--- config.mk ---
export PLATFORM = asap7
export DESIGN_NAME = mcpu_mem_arbiter
export DESIGN_NICKNAME = d
export VERILOG_FILES = /design/src/rtl/mcpu_pkg.sv /design/src/rtl/mcpu_mem_arbiter.sv
export SDC_FILE = /design/constraint.sdc
export NUM_CORES = 1
export LEC_CHECK = 0
export ABC_AREA = 0
export BUFFER_PORTS_ARGS = -buffer_cell BUFx4_ASAP7_75t_R
export CAP_MARGIN = 10
export CORE_MARGIN = 2
export CORE_UTILIZATION = 37
export CORNER = BC
export DETAILED_ROUTE_END_ITERATION = 10
export GPL_ROUTABILITY_DRIVEN = 0
export PLACE_DENSITY_LB_ADDON = 0.3
export SETUP_SLACK_MARGIN = 10.0
export SLEW_MARGIN = 10
export SYNTH_ARGS = -nofsm -noshare
export SYNTH_HDL_FRONTEND = slang
export SYNTH_SLANG_ARGS = --single-unit
export TNS_END_PERCENT = 5
--- constraint.sdc ---
# times in ps, capacitances in fF
create_clock -name clk -period 340 [get_ports clk]
set_clock_uncertainty 15 [all_clocks]
set_input_delay 34 -clock clk [delete_from_list [all_inputs] [get_ports clk]]
set_output_delay 34 -clock clk [all_outputs]
set_load 2 [all_outputs]
--- src/rtl/mcpu_pkg.sv ---
// mcpu_pkg: MCPU-wide word/address sizes and the memory arbiter state encoding
package mcpu_pkg;
  localparam int WORD_SIZE = 16;
  localparam int ADDR_SIZE = 8;
  typedef enum logic [1:0] {IDLE, WAIT_IF, WAIT_DM} arb_state_e;
endpackage

--- src/rtl/mcpu_mem_arbiter.sv ---
// mcpu_mem_arbiter: single-port RAM arbiter between instruction fetch and load/store with IF anti-starvation
module mcpu_mem_arbiter #(
  parameter int WORD_SIZE    = mcpu_pkg::WORD_SIZE,
  parameter int ADDR_SIZE    = mcpu_pkg::ADDR_SIZE,
  parameter int STARVE_LIMIT = 4
) (
  input  logic                 clk,
  input  logic                 reset,
  input  logic                 if_req,
  input  logic [ADDR_SIZE-1:0] if_addr,
  output logic                 if_gnt,
  output logic                 if_rvalid,
  output logic [WORD_SIZE-1:0] if_rdata,
  input  logic                 dm_req,
  input  logic                 dm_we,
  input  logic [ADDR_SIZE-1:0] dm_addr,
  input  logic [WORD_SIZE-1:0] dm_wdata,
  output logic                 dm_gnt,
  output logic                 dm_rvalid,
  output logic [WORD_SIZE-1:0] dm_rdata,
  output logic [ADDR_SIZE-1:0] ram_addr,
  output logic                 ram_we,
  output logic [WORD_SIZE-1:0] ram_wdata,
  input  logic [WORD_SIZE-1:0] ram_rdata
);
  import mcpu_pkg::*;
  arb_state_e state;
  logic [3:0] starve_cnt;
  logic       idle, starved;
  always_comb begin
    idle      = !reset && state == IDLE;
    starved   = starve_cnt == 4'(STARVE_LIMIT);
    if_gnt    = idle && if_req && (!dm_req || starved);
    dm_gnt    = idle && dm_req && !if_gnt;
    ram_we    = dm_gnt && dm_we;
    ram_addr  = reset ? '0 : dm_gnt ? dm_addr : if_addr;
    ram_wdata = ram_we ? dm_wdata : '0;
    if_rvalid = !reset && state == WAIT_IF;
    dm_rvalid = !reset && state == WAIT_DM;
    if_rdata  = ram_rdata;
    dm_rdata  = ram_rdata;
  end
  // in IDLE with if_req high and no if_gnt, DM necessarily took the slot
  always_ff @(posedge clk) begin
    if (reset) begin
      state      <= IDLE;
      starve_cnt <= '0;
    end else if (state == IDLE) begin
      state      <= if_gnt ? WAIT_IF : (dm_gnt && !dm_we) ? WAIT_DM : IDLE;
      starve_cnt <= (if_gnt || !if_req) ? '0 : starved ? starve_cnt : starve_cnt + 4'd1;
    end else begin
      state <= IDLE;
    end
  end
endmodule

--- asap7_excerpts/config.mk ---
# Some lines of asap7/config.mk
# A value set with ?= is a default, which the design's own settings replace.
export DONT_USE_CELLS          = *x1p*_ASAP7* *xp*_ASAP7*
export DONT_USE_CELLS          += SDF* ICG*
export PLACE_DENSITY ?= 0.60
export MIN_ROUTING_LAYER       ?= M2
export MIN_CLK_ROUTING_LAYER   ?= M4
export MAX_ROUTING_LAYER       ?= M7
--- asap7_excerpts/tech.lef ---
# Some lines of asap7/lef/asap7_tech_1x_201209.lef
LAYER M1
  TYPE ROUTING ;
  DIRECTION VERTICAL ;
  PITCH 0.036 ;
  WIDTH 0.018 ;
END M1
LAYER M2
  TYPE ROUTING ;
  DIRECTION HORIZONTAL ;
  WIDTH 0.018 ;
  PITCH 0.045 0.036 ;
END M2
LAYER M3
  TYPE ROUTING ;
  DIRECTION VERTICAL ;
  PITCH 0.036 ;
  WIDTH 0.018 ;
END M3
LAYER M4
  TYPE ROUTING ;
  DIRECTION HORIZONTAL ;
  PITCH 0.048 ;
  WIDTH 0.024 ;
END M4
LAYER M5
  TYPE ROUTING ;
  DIRECTION VERTICAL ;
  PITCH 0.048 ;
  WIDTH 0.024 ;
END M5
LAYER M6
  TYPE ROUTING ;
  DIRECTION HORIZONTAL ;
  PITCH 0.064 ;
  WIDTH 0.032 ;
END M6
LAYER M7
  TYPE ROUTING ;
  DIRECTION VERTICAL ;
  PITCH 0.064 ;
  WIDTH 0.032 ;
  TYPE ROUTING ;
  DIRECTION VERTICAL ;
END M7
# Some lines of asap7/lef/asap7sc7p5t_28_R_1x_220121a.lef
SITE asap7sc7p5t
  CLASS CORE ;
  SIZE 0.054 BY 0.270 ;
END asap7sc7p5t
--- asap7_excerpts/setRC.tcl ---
# Some lines of asap7/setRC.tcl
# kohm/um and fF/um, for estimates until the routed wires are extracted.
set_layer_rc -layer M2 -resistance 4.62311E-02 -capacitance 1.84542E-01
set_layer_rc -layer M3 -resistance 3.63251E-02 -capacitance 1.53955E-01
set_layer_rc -layer M4 -resistance 2.03083E-02 -capacitance 1.89434E-01
set_layer_rc -layer M5 -resistance 1.93005E-02 -capacitance 1.71593E-01
set_layer_rc -layer M6 -resistance 1.18619E-02 -capacitance 1.76146E-01
set_layer_rc -layer M7 -resistance 1.25311E-02 -capacitance 1.47030E-01
set_wire_rc -signal -resistance 3.23151E-02 -capacitance 1.73323E-01
set_wire_rc -clock -resistance 5.13971E-02 -capacitance 1.44549E-01
--- asap7_excerpts/cells.lib ---
/* Excerpt of the cell library that the flow read, with its values unchanged. Cells: for some kinds
   of gate, the type with the most total area after synthesis of the first run. It also covers part
   of the worst setup path after synthesis of the first run. Some of that path's arcs have their
   delay table, in full. Units and nominal conditions, the same in each file, are given once.
   Everything else is left out. */
/* asap7/lib/NLDM/asap7sc7p5t_AO_RVT_FF_nldm_211120.lib.gz */
library (asap7sc7p5t_AO_RVT_FF_nldm_211120) {
  delay_model : table_lookup;
  capacitive_load_unit (1,ff);
  leakage_power_unit : "1pW";
  time_unit : "1ps";
  voltage_unit : "1V";
  nom_temperature : 0;
  nom_voltage : 0.77;
  operating_conditions (PVT_0P77V_0C) {
    process : 1;
    temperature : 0;
    voltage : 0.77;
  }
  cell (AO21x2_ASAP7_75t_R) {
    area : 0.10206;
    leakage_power () {
      value : 117.924;
    }
    pin (Y) {
      direction : output;
      function : "(A1 * A2) + (B)";
    }
    pin (A1) {
      direction : input;
      capacitance : 0.619635;
    }
    pin (A2) {
      direction : input;
      capacitance : 0.635558;
    }
    pin (B) {
      direction : input;
      capacitance : 0.635811;
    }
  }
}
/* asap7/lib/NLDM/asap7sc7p5t_INVBUF_RVT_FF_nldm_220122.lib.gz */
library (asap7sc7p5t_INVBUF_RVT_FF_nldm_211120) {
  lu_table_template (delay_template_7x7_x1) {
    variable_1 : input_net_transition;
    variable_2 : total_output_net_capacitance;
  }
  cell (BUFx2_ASAP7_75t_R) {
    area : 0.0729;
    leakage_power () {
      value : 86.9786;
    }
    pin (Y) {
      direction : output;
      function : "A";
    }
    pin (A) {
      direction : input;
      capacitance : 0.577042;
    }
  }
  cell (BUFx6f_ASAP7_75t_R) {
    area : 0.1458;
    pin (Y) {
      direction : output;
      function : "A";
      timing () {
        related_pin : "A";
        timing_sense : positive_unate;
        timing_type : combinational;
        cell_rise (delay_template_7x7_x1) {
          index_1 ("5, 10, 20, 40, 80, 160, 320");
          index_2 ("2.88, 5.76, 11.52, 23.04, 46.08, 92.16, 184.32");
          values ( \
            "11.1796, 12.8783, 15.8158, 21.211, 31.6714, 52.4367, 93.878", \
            "12.7552, 14.4453, 17.3573, 22.7503, 33.1754, 54.0266, 95.4381", \
            "15.2904, 17.0001, 19.9247, 25.3504, 35.7968, 56.5456, 97.9057", \
            "18.7636, 20.5212, 23.5191, 28.9429, 39.4394, 60.216, 101.649", \
            "23.2679, 25.1298, 28.2278, 33.6601, 44.03, 64.9119, 106.453", \
            "28.7549, 30.8306, 34.1025, 39.6278, 50.11, 70.8639, 112.367", \
            "34.8474, 37.2272, 40.9109, 46.8083, 57.3144, 77.7961, 119.399" \
          );
        }
      }
    }
    pin (A) {
      direction : input;
      capacitance : 1.33316;
    }
  }
}
/* asap7/lib/NLDM/asap7sc7p5t_OA_RVT_FF_nldm_211120.lib.gz */
library (asap7sc7p5t_OA_RVT_FF_nldm_211120) {
  cell (OA211x2_ASAP7_75t_R) {
    area : 0.11664;
    leakage_power () {
      value : 109.87;
    }
    pin (Y) {
      direction : output;
      function : "(A1 * B * C) + (A2 * B * C)";
    }
    pin (A1) {
      direction : input;
      capacitance : 0.541166;
    }
    pin (A2) {
      direction : input;
      capacitance : 0.570419;
    }
    pin (B) {
      direction : input;
      capacitance : 0.437017;
    }
    pin (C) {
      direction : input;
      capacitance : 0.447261;
    }
  }
}
/* asap7/lib/NLDM/asap7sc7p5t_SIMPLE_RVT_FF_nldm_211120.lib.gz */
library (asap7sc7p5t_SIMPLE_RVT_FF_nldm_250407) {
  lu_table_template (delay_template_7x7) {
    variable_1 : input_net_transition;
    variable_2 : total_output_net_capacitance;
  }
  cell (AND3x1_ASAP7_75t_R) {
    area : 0.08748;
    cell_leakage_power : 64.4823;
    leakage_power () {
      value : 64.4823;
    }
    pin (Y) {
      direction : output;
      function : "(A * B * C)";
    }
    pin (A) {
      direction : input;
      capacitance : 0.653322;
    }
    pin (B) {
      direction : input;
      capacitance : 0.612447;
    }
    pin (C) {
      direction : input;
      capacitance : 0.645417;
    }
  }
  cell (NAND2x2_ASAP7_75t_R) {
    area : 0.1458;
    pin (Y) {
      direction : output;
      function : "(!A) + (!B)";
      timing () {
        related_pin : "B";
        timing_sense : negative_unate;
        timing_type : combinational;
        cell_fall (delay_template_7x7) {
          index_1 ("5, 10, 20, 40, 80, 160, 320");
          index_2 ("1.44, 2.88, 5.76, 11.52, 23.04, 46.08, 92.16");
          values ( \
            "5.19586, 6.74077, 9.7204, 15.5943, 27.2733, 50.5912, 97.2108", \
            "6.33679, 8.18775, 11.2237, 17.1119, 28.8092, 52.1383, 98.758", \
            "7.66387, 10.1078, 13.9841, 20.1783, 31.9038, 55.2383, 101.869", \
            "9.16517, 12.4305, 17.5801, 25.558, 38.0818, 61.4642, 108.167", \
            "10.6479, 14.888, 21.7986, 32.4248, 48.6971, 73.8867, 120.57", \
            "11.4928, 17.1735, 26.2761, 40.5253, 62.1803, 94.8745, 145.462", \
            "10.3385, 17.9382, 30.049, 48.7805, 77.8976, 121.511, 187.362" \
          );
        }
      }
    }
    pin (A) {
      direction : input;
      capacitance : 2.09909;
    }
    pin (B) {
      direction : input;
      capacitance : 2.22176;
    }
  }
  cell (NOR2x2_ASAP7_75t_R) {
    area : 0.1458;
    pin (Y) {
      direction : output;
      function : "(!A * !B)";
      timing () {
        related_pin : "B";
        timing_sense : negative_unate;
        timing_type : combinational;
        cell_rise (delay_template_7x7) {
          index_1 ("5, 10, 20, 40, 80, 160, 320");
          index_2 ("1.44, 2.88, 5.76, 11.52, 23.04, 46.08, 92.16");
          values ( \
            "6.09016, 8.06951, 11.8775, 19.3542, 34.1921, 63.8194, 123.039", \
            "7.48035, 9.57951, 13.4041, 20.9057, 35.7729, 65.4195, 124.63", \
            "9.25752, 12.0381, 16.54, 24.08, 38.9748, 68.6449, 127.871", \
            "11.6423, 15.2468, 21.14, 30.3126, 45.4381, 75.0007, 134.34", \
            "14.76, 19.5049, 27.2185, 39.2934, 57.8292, 88.1072, 147.358", \
            "18.9692, 25.131, 35.1373, 51.0353, 75.4672, 112.901, 173.518", \
            "24.5708, 32.5985, 45.5831, 66.4232, 98.5469, 147.987, 223.113" \
          );
        }
      }
    }
    pin (A) {
      direction : input;
      capacitance : 2.10831;
    }
    pin (B) {
      direction : input;
      capacitance : 2.22658;
    }
  }
}
/* asap7/lib/NLDM/asap7sc7p5t_SEQ_RVT_FF_nldm_220123.lib */
library (asap7sc7p5t_SEQ_RVT_FF_nldm_220123) {
  cell (DFFHQNx1_ASAP7_75t_R) {
    area : 0.2916;
    leakage_power () {
      value : 150.698;
    }
    pin (QN) {
      direction : output;
      function : "IQN";
    }
    pin (CLK) {
      direction : input;
      capacitance : 0.52201;
    }
    pin (D) {
      direction : input;
      capacitance : 0.62135;
    }
    ff (IQN,IQNN) {
      clocked_on : "CLK";
      next_state : "!D";
    }
  }
}
The excerpt's cells in the synthesized netlist of the first run

Instances and area:

| cell             | count | area of all instances (µm²) |
|---|---|---|
| BUFx2            | 36    | 2.624 |
| DFFHQNx1         | 6     | 1.750 |
| OA211x2          | 9     | 1.050 |
| AND3x1           | 11    | 0.962 |
| AO21x2           | 8     | 0.816 |
| BUFx6f           | 2     | 0.292 |
| NAND2x2          | 1     | 0.146 |
| NOR2x2           | 1     | 0.146 |
| other types (15) | 43    | 4.024 |
| all cells        | 117   | 11.810 |

Slew, load and delay along the worst setup path after synthesis of the first run

OpenSTA, ideal clock, no wires.

Kind: reg-to-output
Clock arrival at the launching flip-flop: 0.0 ps

Arc by arc:

| cell     | arc     | edges      | input slew (ps) | fanout | load (fF) | cell delay (ps) | output arrival (ps) |
|---|---|---|---|---|---|---|---|
| DFFHQNx1 | CLK->QN | rise->rise | 0.0             | 3      | 3.51      | 43.0            | 43.0 |
| NAND2x2  | B->Y    | rise->fall | 29.4            | 7      | 4.93      | 14.4            | 57.4 |
| OR3x2    | C->Y    | fall->fall | 19.0            | 9      | 6.79      | 35.9            | 93.3 |
| NOR2x2   | B->Y    | fall->rise | 23.5            | 9      | 7.18      | 19.3            | 112.6 |
| BUFx6f   | A->Y    | rise->rise | 27.4            | 10     | 6.45      | 18.6            | 131.2 |
| AND3x2   | C->Y    | rise->rise | 10.4            | 1      | 2.00      | 22.7            | 154.0 |

Data arrival time: 154.0 ps
Data required time: 291.0 ps
Setup slack: 137.0 ps

==> impl_results.md, run 1 <==
* Status: finished clean
* Die ar. at 93.1 um^2
* Compound-gate portion of the synthesized area at 24.8%
* Clock latency on the worst-skew pair at 26 ps
* Most frequent cells in the layout: BUFx4, AND3x1, INVx1, AND3x2, OA211x2
* Leakage at 11.3 nW
* Die width at 9.65 um
* Final worst path period need at 262 ps
* Final Setup Violations at 0
* Detailed placer's ending HPWL at 342 um
* Path depth of the worst reg2reg path at 4
* CP bufs+invs at 2
* Final net count at 202
* CTS tree: done
* Core ar. at 30.0 um^2
* Synthesized area at 11.8 um^2
* Syn_nets at 170
* CTS Buf Count at 3
* R2r setup slk at 151 ps
* Post-synth ARST share at 0%
* Syn avg cell area at 0.101 um^2
* Register bit total from synthesis at 6
* Dominant combinational cell family by area after synthesis: simple AND/OR/NAND/NOR gates
* Clk sinks at 6
* CTS hold repair buffers at 0
* First-pass GRT wire length at 563 um
* Clock root buffer: BUFx2
* Worst hold start: if_req
* Initial Utilization at 39.3%
* P&R area growth vs syn at 43.2%
* Reg clk slew, reported paths at 9 ps
* Simple-gate area share of the yosys netlist at 32.3%
* H-tree levels at 1
* Routed WL at 388 um
* Fin. max-slew vios at 0
* Startpoint types: register
* TNS Setup at 0 ps
* Gate Count Post-Synth at 117
* Net Sw Frac at 28.0%
* Vias in the first global route at 1022
* Leading cell type in the layout, fill and taps excluded: BUFx4
* Critical Path AT at 213 ps
* Setup Buffers After CTS at 0
* XOR/XNOR Fraction of Synth Area at 0%
* RSZ-0062 raised after global routing: no
* Post-synth cell types at 23
* Relative slew slack at 77.7%
* Gates resized, CTS repair at 0
* Via count at 1111
* Die H at 9.65 um
* Worst Path Max Fanout at 27
* DR vias/cell at 5.94
* PortBufs at 65
* Crit path from: starve_cnt[2]
* Reg2reg start: state[1]
* Gr usage total at 4.87%
* Slew @ Worst Pin at 71.5 ps
* Final Hold Viols at 0
* Adder-cell share of the synthesized area at 0%
* Deepest clock path buffer count at 2
* CP Cell Sequence: INVx1 > AND5x2 > NOR2x2 > AO21x2 > BUFx4
* Sequential-to-total area share from yosys stat at 14.8%
* CP max stage delay at 44 ps
* Worst vdd ir at 2410 uV
* Sequential power share at 29.3%
* Internal power at 0.0712 mW
* Clk network pwr share at 20.6%
* Peak Freq at 3820 MHz
* Comb power frac at 50.1%
* Finished Layout Cells at 187
* Rows at 20
* Layout cell share with drive strength beyond 1 at 72.8%
* P_sw at 0.0277 mW
* Number of I/O pins at 114
* Avg WL per Cell at 2.07 um
* Final total power at 0.0989 mW
* DRT Pass-1 Iters at 2
* WHS Path Cells at 3
* Grt total ovfl at 0
* CP Depth at 5
* Class of the worst hold path: in2reg
* Setup crit end kind: primary output
* Antenna Cells at 0
* Main synth FF type: DFFHQNx1
* Final worst-path cycle share at 76.9%
* Synth warn at 1
* Placed insts at 184
* Antenna Violating Nets Remaining at 0
* Residual DRC at 0
* Power density over cell area at 5850 nW/um^2
* Iteration-0 DRC count of the detailed router at 64
* Setup CP Type: reg2out
* Max cap viols at 0
* Top cell family by delay on the critical path: simple AND/OR/NAND/NOR gates
* Worst EP required at 291 ps
* Slowest CP cell: DFFHQNx1
* Largest net degree at the start of global routing at 28
[routing by layer]
metal  global-route usage [%]  wire [um]  up-vias
M1                          -          -      432
M2                       9.84        143      511
M3                       8.18        142       90
M4                       3.44         65       63
M5                       2.45         35       15
M6                      0.408          2        0
M7                          0          0        -
[final cells by class]
type                       count  area, um^2
clock buffer                   3       0.219
fill                         172        13.1
inverter                       9       0.394
multi-input combinational     64        6.75
sequential                     6        1.75
tap                           40        1.17
timing repair buffer          65        6.63
[cell families after synthesis]
kind of cell | after synthesis
compound gates | 26
simple gates | 38
buf+inv | 47
flops | 6
[worst register-to-register path, stage delays in order, from the launching register on]
cell      delay, ps
DFFHQNx1         46
NAND2x2          16
OR3x2            37
NOR2x2           34
AND2x2           31
[power by group through the flow]
stage	sequential [mW]	clock [mW]	combinational, mW
after floorplan	0.0290	0	0.0371
after global routing	0.0289	0.0220	0.0517
after CTS	0.0289	0.0207	0.0501
after global placement	0.0295	0	0.0497
final	0.0289	0.0204	0.0496
after detailed placement	0.0295	0	0.0500
[stage by stage]
stage               hold WS (ps)  setup WS, ps  util, %  area, um^2
floorplan                   24.6           137        -        11.8
detailed placement          39.7           110     55.6        16.7
finish                      21.2          78.4     56.3        16.9
global placement            39.6           113     55.6        16.7
CTS                         20.4          80.9     56.3        16.9
global route                21.1          68.5     56.3        16.9
[synthesized netlist by cell type (2+ instances only)]
cell	n	share of area (%)
AND3x1	11	8.1
INVx1	9	3.3
AO21x2	8	6.9
AND2x2	6	4.4
DFFHQNx1	6	15
NAND2x1	2	1.5
AND3x2	9	7.8
NOR2x1	4	3.0
AO21x1	4	3.0
OA211x2	9	8.9
BUFx2	36	22
BUFx6f	2	2.5
[final timing paths]
check                                      to
worst max-delay path              ram_addr[7]
worst min-delay path                 state[0]
worst max register to register       state[1]
worst min register to register  starve_cnt[3]
[registers in the layout (all words and copies together) (netlist names)]
register,flops
state,2
starve_cnt,4
(Power assumes the default switching activity.)
==> run 2: changes to the inputs <==
--- a/config.mk
+++ b/config.mk
@@ -9,7 +9,7 @@
 export BUFFER_PORTS_ARGS = -buffer_cell BUFx4_ASAP7_75t_R
 export CAP_MARGIN = 10
 export CORE_MARGIN = 2
-export CORE_UTILIZATION = 37
+export CORE_UTILIZATION = 35
 export CORNER = BC
 export DETAILED_ROUTE_END_ITERATION = 10
 export GPL_ROUTABILITY_DRIVEN = 0
==> constraint.sdc (replaced) <==
# times in ps, capacitances in fF
create_clock -name clk -period 270 [get_ports clk]
set_clock_uncertainty 15 [all_clocks]
set_input_delay 27 -clock clk [delete_from_list [all_inputs] [get_ports clk]]
set_output_delay 27 -clock clk [all_outputs]
set_load 2 [all_outputs]
==> impl_results.md, run 2 (synthesis gave the netlist of run 1 again) <==
* Status: finished clean
* Setup Buffers After CTS at 0
* Final net count at 202
* Most frequent cells in the layout: BUFx4, AND3x1, INVx1, AND3x2, OA211x2
* Fin. max-slew vios at 0
* Final Hold Viols at 0
* DRT Pass-1 Iters at 3
* Final worst path period need at 252 ps
* P&R area growth vs syn at 43.2%
* Worst Path Max Fanout at 27
* DR vias/cell at 5.94
* Die H at 9.81 um
* Final worst-path cycle share at 93.3%
* Leakage at 11.3 nW
* CTS tree: done
* Leading cell type in the layout, fill and taps excluded: BUFx4
* Residual DRC at 0
* Slowest CP cell: DFFHQNx1
* Placed insts at 184
* Clock latency on the worst-skew pair at 26 ps
* Number of flip-flops under the largest register name at 4
* Final Setup Violations at 0
* CTS hold repair buffers at 0
* CTS Buf Count at 3
* Detailed placer's ending HPWL at 325 um
* Rows at 20
* Reg2reg start: state[1]
* Layout cell share with drive strength beyond 1 at 72.8%
* Vias in the first global route at 1038
* Die width at 9.81 um
* R2r setup slk at 86 ps
* Pre-CTS setup slack at 47.1 ps
* H-tree levels at 1
* TNS Setup at 0 ps
* Core ar. at 30.9 um^2
* Storage cell area at 1.75 um^2
* PortBufs at 65
* Worst vdd ir at 3080 uV
* Multi-input gate area at 6.75 um^2
* Fillers at 163
* Worst Hold Slack at 13.2 ps
* Worst EP required at 228 ps
* First-pass GRT wire length at 568 um
* RSZ-0062 raised after global routing: yes
* Worst hold start: if_req
* Max cap viols at 0
* Top reg by flops: starve_cnt
* Startpoint types: register
* Peak Freq at 3970 MHz
* Largest net degree at the start of global routing at 28
* Deepest clock path buffer count at 2
* Relative slew slack at 79.0%
* CP Cell Sequence: INVx1 > AND5x2 > NOR2x2 > AO21x2 > BUFx4
* Initial Utilization at 38.2%
* Routed WL at 367 um
* Finished Layout Cells at 187
* Antenna Cells at 0
* Reg clk slew, reported paths at 9 ps
* Avg WL per Cell at 1.96 um
* Clock root buffer: BUFx2
* Path depth of the worst reg2reg path at 4
* Class of the worst hold path: in2reg
* WHS Path Cells at 3
* Power density over cell area at 7380 nW/um^2
* Hold Path End: state[0]
* Iteration-0 DRC count of the detailed router at 37
* R2R Path End: state[1]
* Slew @ Worst Pin at 67.2 ps
* Die ar. at 96.2 um^2
* Setup crit end kind: primary output
* Gr usage total at 4.60%
* Number of I/O pins at 114
* Antenna Violating Nets Remaining at 0
* Final worst slack at 18.0 ps
* CP max stage delay at 43 ps
* Grt total ovfl at 0
* Clk sinks at 6
* Biggest regs: starve_cnt x4, state x2
* Setup CP Type: reg2out
* Via count at 1110
* Critical Path AT at 210 ps
-- run 2: cell counts in the layout (fill, tap and decap cells not counted) --
No cell type changed its count.
-- run 2: what timing repair did --
item | in CTS | in global routing
gates resized for setup | 0 | 0
hold endpoints to repair | 0 | 0
endpoints found under the setup margin | 0 | 6
-- run 2: area by class of cell --
type	count	share of cell area, %
Inverter	9	2.33
Multi-Input combinational cell	64	39.9
Sequential cell	6	10.3
Timing Repair Buffer	65	39.2
Tap cell	40	6.90
Clock buffer	3	1.29
-- run 2: layer usage --
metal / track usage (%) / vias to the layer above / wire length (um) / part of all wire (%)
M7: 0 / - / 0 / 0
M6: 0.505 / 0 / 3 / 0.82
M5: 3.08 / 21 / 39 / 11
M4: 2.95 / 60 / 49 / 13
M3: 6.49 / 95 / 130 / 35
M2: 10.3 / 502 / 143 / 39
M1: - / 432 / - / -
-- run 2: stage by stage --
step / instance area (um^2) / power, mW / utilization [%]
after floorplan: 11.8 / 0.0833 / -
after CTS: 16.9 / 0.126 / 54.7
final: 16.9 / 0.125 / 54.7
after global placement: 16.7 / 0.0998 / 54.0
after detailed placement: 16.7 / 0.100 / 54.0
after global routing: 16.9 / 0.129 / 54.7
-- run 2: where the power goes --
part / switching (mW) / leakage [nW] / internal (mW)
sequential: 0.00145 / 0.985 / 0.0349
combinational: 0.0224 / 10.2 / 0.0401
clock: 0.0111 / 0.130 / 0.0147
-- run 2: how the worst max path moves through the flow --
stage,start,to,slack (ps),cells past startpoint
after floorplan,state[1],ram_wdata[10],74,5
after global placement,starve_cnt[2],ram_addr[2],50,5
after detailed placement,starve_cnt[2],ram_addr[7],47,5
after CTS,starve_cnt[2],ram_addr[5],19,5
after global routing,starve_cnt[2],ram_we,10,5
final,starve_cnt[2],ram_addr[5],18,5
-- run 2: critical path: cells and delay by family, from the launching register on --
family                 cells  cell delay (ps)
AND/OR/NAND/NOR            2               72
buffers and inverters      2               36
flip-flops                 1               43
AO/OA/AOI/OAI              1               28
==> run 3: changes to the inputs <==
--- a/config.mk
+++ b/config.mk
@@ -8,8 +8,10 @@
 export ABC_AREA = 0
 export BUFFER_PORTS_ARGS = -buffer_cell BUFx4_ASAP7_75t_R
 export CAP_MARGIN = 10
+export CELL_PAD_IN_SITES_DETAIL_PLACEMENT = 0
+export CELL_PAD_IN_SITES_GLOBAL_PLACEMENT = 2
 export CORE_MARGIN = 2
-export CORE_UTILIZATION = 35
+export CORE_UTILIZATION = 16
 export CORNER = BC
 export DETAILED_ROUTE_END_ITERATION = 10
 export GPL_ROUTABILITY_DRIVEN = 0
==> impl_results.md, run 3 (synthesis gave the netlist of run 1 again) <==
* Slew @ Worst Pin at 71.8 ps
* Clock latency on the worst-skew pair at 27 ps
* CTS Buf Count at 3
* Path depth of the worst reg2reg path at 4
* Reg2reg start: state[1]
* Worst vdd ir at 1210 uV
* Startpoint types: register
* Setup crit end kind: primary output
* CP Cell Sequence: INVx1 > AND5x2 > NOR2x2 > AO21x2 > BUFx4
* Power density over cell area at 7230 nW/um^2
* Hold Path End: state[0]
* Finished Layout Cells at 209
* Placed insts at 206
* Biggest regs: starve_cnt x4, state x2
* Gr usage total at 3.05%
* Final Setup Violations at 0
* First-pass GRT wire length at 604 um
* DR vias/cell at 5.48
* CP max stage delay at 45 ps
* Antenna Cells at 0
* Largest net degree at the start of global routing at 28
* Die ar. at 159 um^2
* Clk sinks at 6
* Avg WL per Cell at 1.99 um
* Top reg by flops: starve_cnt
* RSZ-0062 raised after global routing: yes
* Routed WL at 415 um
* Setup CP Type: reg2out
* DRT Pass-1 Iters at 3
* Class of the worst hold path: in2reg
* Critical Path AT at 215 ps
* Clock root buffer: BUFx2
* Comb power frac at 49.8%
* Layout cell share with drive strength beyond 1 at 72.8%
* Deepest clock path buffer count at 2
* Peak Freq at 3900 MHz
* R2R Path End: state[1]
* P_sw at 0.0371 mW
* Setup Buffers After CTS at 0
* Worst EP required at 228 ps
* Detailed placer's ending HPWL at 372 um
* R2r setup slk at 83 ps
* Final net count at 202
* Slowest CP cell: DFFHQNx1
* Clk network pwr share at 21.6%
* Status: finished clean
* Iteration-0 DRC count of the detailed router at 29
* CTS hold repair buffers at 0
* Die H at 12.6 um
* WHS Path Cells at 3
* PortBufs at 65
* Core ar. at 71.4 um^2
* Internal power at 0.0898 mW
* CTS tree: done
* Final Hold Viols at 0
* Final Util at 24.6%
* Reg clk slew, reported paths at 10 ps
* Leakage at 11.3 nW
* Fin. max-slew vios at 0
* Leading cell type in the layout, fill and taps excluded: BUFx4
* Via count at 1145
* Gates resized, CTS repair at 0
* Antenna Violating Nets Remaining at 0
* Sequential power share at 28.6%
* Worst Path Max Fanout at 27
* P&R area growth vs syn at 48.6%
* Vias in the first global route at 1061
* Max cap viols at 0
* Initial Utilization at 16.5%
* Worst hold start: if_req
* H-tree levels at 1
* Grt total ovfl at 0
* Number of flip-flops under the largest register name at 4
* Most frequent cells in the layout: BUFx4, AND3x1, INVx1, AND3x2, OA211x2
* Net Sw Frac at 29.3%
* Final worst-path cycle share at 95.1%
* Relative slew slack at 77.6%
* Number of I/O pins at 114
* Final worst path period need at 257 ps
* Die width at 12.6 um
* Rows at 31
* TNS Setup at 0 ps
* Residual DRC at 0
## run 3: layout make-up
cell class	count	area [um^2]
Tap cell	62	1.81
Timing Repair Buffer	65	6.63
Sequential cell	6	1.75
Clock buffer	3	0.219
Fill cell	347	53.9
Multi-Input combinational cell	64	6.75
Inverter	9	0.394
## run 3: metal layers
layer	global-route usage [%]	part of all wire (%)	wire length, um	vias up
M1	-	-	-	432
M2	5.78	34	142	527
M3	4.49	35	146	98
M4	2.50	16	65	82
M5	2.59	14	59	6
M6	0.114	0.24	1	0
M7	0	0	0	-
## run 3: power groups by stage
stage / logic [mW] / clock network (mW) / registers (mW)
floorplan: 0.0468 / 0 / 0.0366
global placement: 0.0637 / 0 / 0.0372
global route: 0.0661 / 0.0298 / 0.0364
detailed placement: 0.0639 / 0 / 0.0372
finish: 0.0632 / 0.0275 / 0.0363
CTS: 0.0639 / 0.0282 / 0.0363
## run 3: per-stage QoR
stage	cell area (um^2)	hold WS, ps	setup WS [ps]	power [mW]
2_1_floorplan	11.8	17.6	74.0	0.0833
3_3_place_gp	17.3	39.1	44.0	0.101
3_5_place_dp	17.3	39.1	43.2	0.101
4_1_cts	17.6	12.0	13.1	0.128
5_1_grt	17.6	12.9	4.46	0.132
6_report	17.6	12.3	13.3	0.127
## run 3: critical path: cells and delay by family, from the launching register on
family | cells | cell delay (ps)
buffers and inverters | 2 | 36
and+or+nand+nor | 2 | 72
DFF | 1 | 45
AOI/OAI and AO/OA | 1 | 28
## run 3: worst max-delay path by stage
stage,start,end,slack (ps),depth (start not counted)
after floorplan,state[1],ram_wdata[10],74,5
after detailed placement,starve_cnt[2],ram_addr[7],43,5
after global routing,starve_cnt[2],ram_addr[6],4,5
after CTS,starve_cnt[2],ram_addr[7],13,5
after global placement,starve_cnt[2],ram_addr[7],44,5
final,starve_cnt[2],ram_addr[7],13,5
